**src/rtl/mmu_req_arbiter.sv**
```systemverilog
// Arbitrates I-fetch and D-side requests onto one memory port (IDLE -> BUSY -> RESP).
// Grant is combinational in IDLE, response is one cycle after m_ack, and a BUSY timeout forces a segfault.
module mmu_req_arbiter #(
    parameter int ST_LIMIT = 4,
    parameter int TIMEOUT  = 255
) (
    input  logic        clk,
    input  logic        rst_n,
    input  logic        i_req,
    input  logic [31:0] i_addr,
    input  logic [2:0]  i_trd,
    output logic        i_gnt,
    output logic        i_valid,
    output logic [31:0] i_rd_data,
    output logic        i_miss,
    output logic        i_segfault,
    input  logic        d_rd,
    input  logic        d_wr,
    input  logic [31:0] d_addr,
    input  logic [31:0] d_wr_data,
    input  logic [2:0]  d_trd,
    output logic        d_gnt,
    output logic        d_valid,
    output logic [31:0] d_rd_data,
    output logic        d_miss,
    output logic        d_segfault,
    output logic [1:0]  m_opcode,
    output logic [31:0] m_addr,
    output logic [31:0] m_wr_data,
    output logic [2:0]  m_trd,
    input  logic        m_ack,
    input  logic [31:0] m_rd_data,
    input  logic        m_miss,
    input  logic        m_segfault
);

    typedef enum logic [1:0] {S_IDLE, S_BUSY, S_RESP} state_t;

    localparam logic [1:0] OP_IDLE  = 2'b00;
    localparam logic [1:0] OP_READ  = 2'b01;
    localparam logic [1:0] OP_WRITE = 2'b11;

    localparam int SW = (ST_LIMIT < 1) ? 1 : $clog2(ST_LIMIT + 1);
    localparam int TW = (TIMEOUT  < 2) ? 1 : $clog2(TIMEOUT + 1);
    localparam logic [SW-1:0] ST_MAX  = SW'(ST_LIMIT);
    localparam logic [TW-1:0] TO_LAST = TW'(TIMEOUT - 1);

    state_t        state_q;
    logic [SW-1:0] st_cnt_q;
    logic [TW-1:0] to_cnt_q;
    logic [1:0]    op_q;
    logic [31:0]   addr_q;
    logic [31:0]   wr_data_q;
    logic [2:0]    trd_q;
    logic          src_i_q;
    logic [31:0]   rsp_data_q;
    logic          rsp_miss_q;
    logic          rsp_seg_q;

    logic d_req;
    logic grant_i;
    logic grant_d;

    // I wins only when D is idle or I has been starved for ST_LIMIT arbitrations
    assign d_req   = d_rd | d_wr;
    assign grant_i = (state_q == S_IDLE) && i_req && (!d_req || (st_cnt_q == ST_MAX));
    assign grant_d = (state_q == S_IDLE) && d_req && !grant_i;

    assign i_gnt = grant_i;
    assign d_gnt = grant_d;

    assign m_opcode  = (state_q == S_BUSY) ? op_q : OP_IDLE;
    assign m_addr    = addr_q;
    assign m_wr_data = wr_data_q;
    assign m_trd     = trd_q;

    assign i_valid    = (state_q == S_RESP) &&  src_i_q;
    assign d_valid    = (state_q == S_RESP) && !src_i_q;
    assign i_rd_data  = i_valid ? rsp_data_q : 32'd0;
    assign i_miss     = i_valid & rsp_miss_q;
    assign i_segfault = i_valid & rsp_seg_q;
    assign d_rd_data  = d_valid ? rsp_data_q : 32'd0;
    assign d_miss     = d_valid & rsp_miss_q;
    assign d_segfault = d_valid & rsp_seg_q;

    always_ff @(posedge clk or negedge rst_n) begin
        if (!rst_n) begin
            state_q    <= S_IDLE;
            st_cnt_q   <= '0;
            to_cnt_q   <= '0;
            op_q       <= OP_IDLE;
            addr_q     <= 32'd0;
            wr_data_q  <= 32'd0;
            trd_q      <= 3'd0;
            src_i_q    <= 1'b0;
            rsp_data_q <= 32'd0;
            rsp_miss_q <= 1'b0;
            rsp_seg_q  <= 1'b0;
        end else begin
            case (state_q)
                S_IDLE: begin
                    if (grant_i) begin
                        st_cnt_q  <= '0;
                        to_cnt_q  <= '0;
                        op_q      <= OP_READ;
                        addr_q    <= i_addr;
                        wr_data_q <= 32'd0;
                        trd_q     <= i_trd;
                        src_i_q   <= 1'b1;
                        state_q   <= S_BUSY;
                    end else if (grant_d) begin
                        if (i_req && (st_cnt_q != ST_MAX)) begin
                            st_cnt_q <= st_cnt_q + SW'(1);
                        end
                        to_cnt_q  <= '0;
                        addr_q    <= d_addr;
                        wr_data_q <= d_wr_data;
                        trd_q     <= d_trd;
                        src_i_q   <= 1'b0;
                        // Simultaneous read+write is illegal: answer straight away with a fault
                        if (d_rd && d_wr) begin
                            op_q       <= OP_IDLE;
                            rsp_data_q <= 32'd0;
                            rsp_miss_q <= 1'b0;
                            rsp_seg_q  <= 1'b1;
                            state_q    <= S_RESP;
                        end else begin
                            op_q    <= d_wr ? OP_WRITE : OP_READ;
                            state_q <= S_BUSY;
                        end
                    end
                end
                S_BUSY: begin
                    if (m_ack) begin
                        rsp_data_q <= (op_q == OP_WRITE) ? 32'd0 : m_rd_data;
                        rsp_miss_q <= m_miss;
                        rsp_seg_q  <= m_segfault;
                        state_q    <= S_RESP;
                    end else if (to_cnt_q == TO_LAST) begin
                        rsp_data_q <= 32'd0;
                        rsp_miss_q <= 1'b0;
                        rsp_seg_q  <= 1'b1;
                        state_q    <= S_RESP;
                    end else begin
                        to_cnt_q <= to_cnt_q + TW'(1);
                    end
                end
                S_RESP: begin
                    state_q <= S_IDLE;
                end
                default: begin
                    state_q <= S_IDLE;
                end
            endcase
        end
    end

endmodule

```
**config.mk**
```make
export PLATFORM = ihp-sg13g2
export DESIGN_NAME = mmu_req_arbiter
export DESIGN_NICKNAME = d
export VERILOG_FILES = /design/src/rtl/mmu_req_arbiter.sv
export SDC_FILE = /design/constraint.sdc
export NUM_CORES = 1
export LEC_CHECK = 0
export BUFFER_PORTS_ARGS = -buffer_cell sg13g2_buf_2
export CORE_MARGIN = 17
export CORE_UTILIZATION = 35
export CTS_CLUSTER_DIAMETER = 150
export DETAILED_ROUTE_END_ITERATION = 16
export PLACE_DENSITY = 0.66
export SLEW_MARGIN = 20
export SYNTH_ARGS = -nofsm -noshare
export SYNTH_HDL_FRONTEND = slang
export SYNTH_SLANG_ARGS = --single-unit
export TNS_END_PERCENT = 50
```
**constraint.sdc**
```tcl
create_clock -name clk -period 4.5 [get_ports clk]
set_input_delay 1.35 -clock clk [delete_from_list [all_inputs] [get_ports clk]]
set_output_delay 1.35 -clock clk [all_outputs]
set_load 0.05 [all_outputs]
```
==> results of run 1 <==
## worst max-delay path, cell delays in order
cell     delay, ns
buf_2         0.07
or2_1         0.14
o21ai_1       0.14
nand2_2       0.26
inv_8         0.06
buf_2         0.15
## cell usage in the layout (no fill, tap or decap)
cell,instances
nor2b_1,3
a21oi_2,1
buf_2,282
buf_1,67
nand2_2,1
mux2_1,2
inv_8,1
buf_16,16
nor2_1,9
nand3_1,75
and2_2,1
or2_1,3
nor3_1,5
nand2b_1,2
and3_1,1
a21o_1,68
buf_8,33
and2_1,140
a22oi_1,3
nand2_1,80
dfrbpq_1,117
nand4_1,3
a21oi_1,8
inv_1,21
o21ai_1,16
or4_1,1
## per-layer routing
metal / GRT usage, % / up-vias
Metal5: 0 / -
Metal4: 0 / 2
Metal3: 14.5 / 53
Metal2: 18.9 / 2371
Metal1: - / 2781
## path summary, 6_finish.rpt
| path | slack, ns | to |
|---|---|---|
| max | 0.99 | i_gnt |
| min | 0.30 | m_addr[25] |
| max reg2reg | 2.76 | m_trd[2] |
| min reg2reg | 0.30 | m_addr[25] |
| max in group asynchronous | 2.45 | m_wr_data[3] |
| min in group asynchronous | 1.25 | m_trd[2] |
## area by class of cell
| cell class | instances | area, µm² | area share [%] |
|---|---|---|---|
| multi-input combinational | 422 | 3960 | 27.6 |
| inverter | 11 | 72.6 | 0.505 |
| sequential | 117 | 5730 | 39.9 |
| clock inverter | 11 | 59.9 | 0.417 |
| clock buffer | 49 | 1500 | 10.5 |
| timing repair buffer | 349 | 3040 | 21.2 |
## power breakdown
| group | internal, µW | switching (µW) |
|---|---|---|
| clock network | 1060 | 404 |
| logic | 570 | 1140 |
| registers | 2060 | 175 |
| total | 3690 | 1710 |
## state kept, by name, indices dropped and copies added, names as in the netlist
| name | count |
|---|---|
| m_addr | 32 |
| m_trd | 3 |
| m_wr_data | 32 |
| op_q | 2 |
| rsp_data_q | 32 |
| rsp_miss_q | 1 |
| rsp_seg_q | 1 |
| src_i_q | 1 |
| st_cnt_q | 3 |
| state_q | 2 |
| to_cnt_q | 8 |
## kinds of logic (layout without fill, tap and decap cells)
logic type	after synthesis	count (layout)	synth area share [%]
and+or+nand+nor	324	324	27.0
DFF	117	117	55.3
AOI/OAI and AO/OA	96	96	10.9
buffers and inverters	52	420	6.53
muxes	2	2	0.350
## through the flow
step                      total power, µW  utilization, %  hold WS (ns)  setup slack, ns  cell area [µm²]
after floorplan                      3500               -         0.271             1.17            10400
after global placement               3940            43.8         0.288             1.01            12800
after detailed placement             3970            43.8         0.294            0.990            12800
after CTS                            5440            49.2         0.300            0.987            14400
after global routing                 5650            49.2         0.314            0.908            14400
final                                5410            49.2         0.296            0.986            14400
==> reports/metrics.yaml, run 1 <==
htreeDepth: 5
grt_max_degree: 17
top_layer: "Metal5"
cts_sinks: 117
drt_iter0_markers: 169
antenna_found_initial: 0
area_delta_synth_final_pct: 38.6
portBuffers: 282
die_h_um: 206
dp.cells: 899
taps: 0
fill_cells: 1729
finalHoldViolCount: 0
max_slew_margin_pct: 73.2
drc: 0
metal4_length_um: 296
avgSynthCellArea_um2: 17.5
cts.path.max_buffers: 3
fin_skew_ns: 0.00664
vias_per_cell: 5.43
synth_ff_type: "dfrbpq_1"
cts_tree: "done"
hold_depth: 2
tns_ns: 0
grt-ovfl-total: 0
cp-start-kind: "primary input"
synth_fp_nets: 733
die_area_um2: 42500
grt_setup_unrepaired: "no"
worst-path-max-fanout: 7
drive_gt1_share_pct: 34.9
synth_area_um2: 10400
netlist.area_leader.share_pct: 55.3
synthDistinctLibCells: 27
max-cap-violations: 0
r2r_cells: 8
io_pins: 283
ctsHoldBuffers: 0
dpl.hpwl_um: 21500
finalCritPeriodShare_pct: 78.1
die_w_um: 206
route.metal3.wl_um: 13000
ys_seq_area_share_pct: 55.3
metal2_length_um: 13200
critPathLaunch: "d_rd"
worstSetupEndpointType: "primary output"
vdd_drop_max_v: 0.00437
synth.largest_area_cell: "dfrbpq_1"
instances_no_fill: 959
num_rows: 45
cp_data_required_time_ns: 3.15
grt_pass1_vias: 5683
vias: 5207
final-max-slew-violation-count: 0
yosysMostFrequentCell: "and2_1"
drv_fanout: 1
globalRouteTotalUtil_pct: 8.24
first_pass_iters: 4
power.density_nw_per_um2: 376
diodes: 0
rr_startpoint: "state_q[0]"
fmaxAchievable_ghz: 0.285
cts_repair_resize_count: 0
grt_pass1_wl_um: 39600
worst_hold_path_type: "reg2reg"
critical_path_class: "in2out"
final_nets: 1092
cts.clk_slew.worst_paths_ns: 0.02
yosysWarnings: 1
syn_inst: 591
outcome: "finished, violations left"
post-route-min-period_ns: 3.51
clockRootBuffer: "buf_8"
violations: "fanout limit"
leakage_uw: 1.03
setup_viol: 0
synth.area.top_cells: "dfrbpq_1 55%, and2_1 12%, a21o_1 8.3%, nand3_1 6.6%, nand2_1 5.6%"
max_slew.worst_pin.slew_ns: 0.672
gp_congestion: 0.624
avgRoutedWirePerCell_um: 27.6
detail-route-antenna-nets: 0
numCtsBuffers: 49
clock_latency_ns: 0.37
min-delay-start: "m_addr[25]"
core_um2: 29200
initial_core_util_pct: 35.5
crit_arrival_ns: 2.16
postCtsSetupBuffers: 0
ys_top_cells_by_count: "140 x and2_1, 117 x dfrbpq_1, 80 x nand2_1"
routed_wl_um: 26500
synth-seq-cells: 117
Power figures use the tool's default switching activity.
==> run 2: changes to the inputs <==
--- a/config.mk
+++ b/config.mk
@@ -10,7 +10,7 @@
 export CORE_UTILIZATION = 35
 export CTS_CLUSTER_DIAMETER = 150
 export DETAILED_ROUTE_END_ITERATION = 16
-export PLACE_DENSITY = 0.66
+export PLACE_DENSITY = 0.68
 export SLEW_MARGIN = 20
 export SYNTH_ARGS = -nofsm -noshare
 export SYNTH_HDL_FRONTEND = slang
==> constraint.sdc (replaced) <==
create_clock -name clk -period 3.17 [get_ports clk]
set_input_delay 0.951 -clock clk [delete_from_list [all_inputs] [get_ports clk]]
set_output_delay 0.951 -clock clk [all_outputs]
set_load 0.05 [all_outputs]
==> reports/metrics.yaml, run 2 (synthesized netlist as in run 1, its figures left out) <==
outcome: "finished, violations left"
violations: "fanout limit"
detail-route-antenna-nets: 0  # unchanged
die_h_um: 206  # unchanged
grt-ovfl-total: 0  # unchanged
final_common_cell: "buf_2"
cts_sinks: 117  # unchanged
power.density_nw_per_um2: 534  # +42%
antenna_found_initial: 0  # unchanged
layout_common_cells: "288 x buf_2, 140 x and2_1, 117 x dfrbpq_1"
gp_congestion: 0.616  # -1.4%
worst_hold_path_type: "reg2reg"
dp.cells: 904  # +0.56%
cts_tree: "done"
postCtsSetupBuffers: 0  # unchanged
metal4_length_um: 280  # -5.4%
max_slew.worst_pin.slew_ns: 0.376  # -0.296 ns
leakage_uw: 1.04  # +0.31%
grt_pass1_vias: 5798  # +2.0%
die_area_um2: 42500  # unchanged
worst-path-buf-inv: 2  # -1
diodes: 0  # unchanged
holdWs_ns: 0.296  # -0.000126 ns
numCtsBuffers: 49  # unchanged
critical_path_class: "in2out"
final_nets: 1097  # +0.46%
num_rows: 45  # unchanged
finalHoldViolCount: 0  # unchanged
critical_path.slowest_cell: "and2_2"
worstSetupEndpointType: "primary output"
taps: 0  # unchanged
instances_no_fill: 964  # +0.52%
routed_wl_um: 26800  # +1.2%
area_delta_synth_final_pct: 39.1
fill_cells: 1683  # -2.7%
r2r_cells: 9  # +1
metal2_length_um: 13200  # -0.25%
drt_iter0_markers: 220  # +30%
dpl.hpwl_um: 21500  # about the same
final-max-slew-violation-count: 0  # unchanged
cp_data_required_time_ns: 2.22  # -0.93 ns
timing.rr.end: "m_addr[13]"
grt_pass1_wl_um: 40500  # +2.3%
crit_end: "d_gnt"
cts.clk_slew.worst_paths_ns: 0.02  # about the same
first_pass_iters: 4  # unchanged
top_layer: "Metal4"
post-route-min-period_ns: 2.73
portBuffers: 282  # unchanged
critPathMaxStageDelay_ns: 0.19  # -0.07 ns
cp_cell_sequence: "buf_2 > or2_1 > o21ai_1 > a21oi_2 > and2_2 > buf_2"
worst-path-max-fanout: 8  # +1
drc: 0  # unchanged
core_um2: 29200  # unchanged
route.metal3.wl_um: 13300  # +2.8%
drv_fanout: 1  # unchanged
clockRootBuffer: "buf_8"
placed_cell_area_um2: 12900  # +0.42%
path_common_cell: "buf_2"
fin_skew_ns: 0.0137  # +0.00701 ns
rr_startpoint: "st_cnt_q[0]"
ctsHoldBuffers: 0  # unchanged
vias: 5284  # +1.5%
drive_gt1_share_pct: 35.5  # +0.54 points
fin_area_um2: 14400  # +0.38%
path_delay_family: "simple AND/OR/NAND/NOR gates"
crit_arrival_ns: 1.78  # -0.38 ns
htreeDepth: 5  # unchanged
finalCritPeriodShare_pct: 86.1
cts.path.max_buffers: 3  # unchanged
grt_max_degree: 17  # unchanged
vias_per_cell: 5.48  # +0.95%
max-cap-violations: 0  # unchanged
cp-start-kind: "primary input"
grt_setup_unrepaired: "no"
clock_latency_ns: 0.37  # about the same
cp_num_cells: 6  # unchanged
avgRoutedWirePerCell_um: 27.8  # +0.66%
reg2reg_slack_ns: 1.40  # -1.36 ns
cts_repair_resize_count: 0  # unchanged
fmaxAchievable_ghz: 0.366
io_pins: 283  # unchanged
die_w_um: 206  # unchanged
max_slew_margin_pct: 85.0  # +12 points
initial_core_util_pct: 35.5  # unchanged
globalRouteTotalUtil_pct: 8.40  # +0.15 points
setup_viol: 0  # unchanged
vdd_drop_max_v: 0.00712  # +63%
critPathLaunch: "d_rd"
tns_ns: 0  # unchanged
[run 2: changes by cell type in the layout (fill, tap and decap cells not counted)]
| cell | delta |
|---|---|
| buf_1 | -2 |
| buf_2 | +6 |
| buf_4 | +1 |
[run 2: layout make-up]
type / instances / area, µm² / share of cell area [%]
clock buffers: 49 / 1500 / 10.4
clock inverters: 11 / 59.9 / 0.415
flip-flops and latches: 117 / 5730 / 39.7
inverters: 11 / 72.6 / 0.503
multi-input cells: 422 / 3960 / 27.5
repair buffers: 354 / 3100 / 21.5
[run 2: worst min path at each step]
stage	start	endpoint	cells past startpoint
floorplan	state_q[1]	state_q[0]	1
CTS	m_addr[3]	m_addr[3]	2
finish	m_addr[23]	m_addr[23]	2
detailed placement	m_addr[3]	m_addr[3]	2
global route	m_trd[0]	m_trd[0]	2
global placement	m_addr[20]	m_addr[20]	2
[run 2: per-stage QoR]
step	util, %	total power [µW]	worst slack [ns]
finish	49.4	7700	0.441
global route	49.4	8070	0.336
CTS	49.4	7750	0.430
detailed placement	44.0	5640	0.434
global placement	44.0	5610	0.460
floorplan	-	4970	0.640
[run 2: power by group]
part | internal [µW] | switching, µW | total [µW]
registers | 2930 | 254 | 3180
logic | 823 | 1600 | 2430
clock network | 1500 | 588 | 2090
[run 2: per-layer routing]
layer	global-route usage [%]	vias up
Metal1	-	2789
Metal2	19.4	2444
Metal3	14.6	51
Metal4	0	0
Metal5	0	-
[run 2: worst register-to-register path, stage delays in order (launching register included)]
cell and delay, ns:
dfrbpq_1 0.22, or2_1 0.14, o21ai_1 0.25, nand2_2 0.17, buf_1 0.19, buf_1 0.18
buf_1 0.16, buf_1 0.18, nand3_1 0.08, nand3_1 0.09
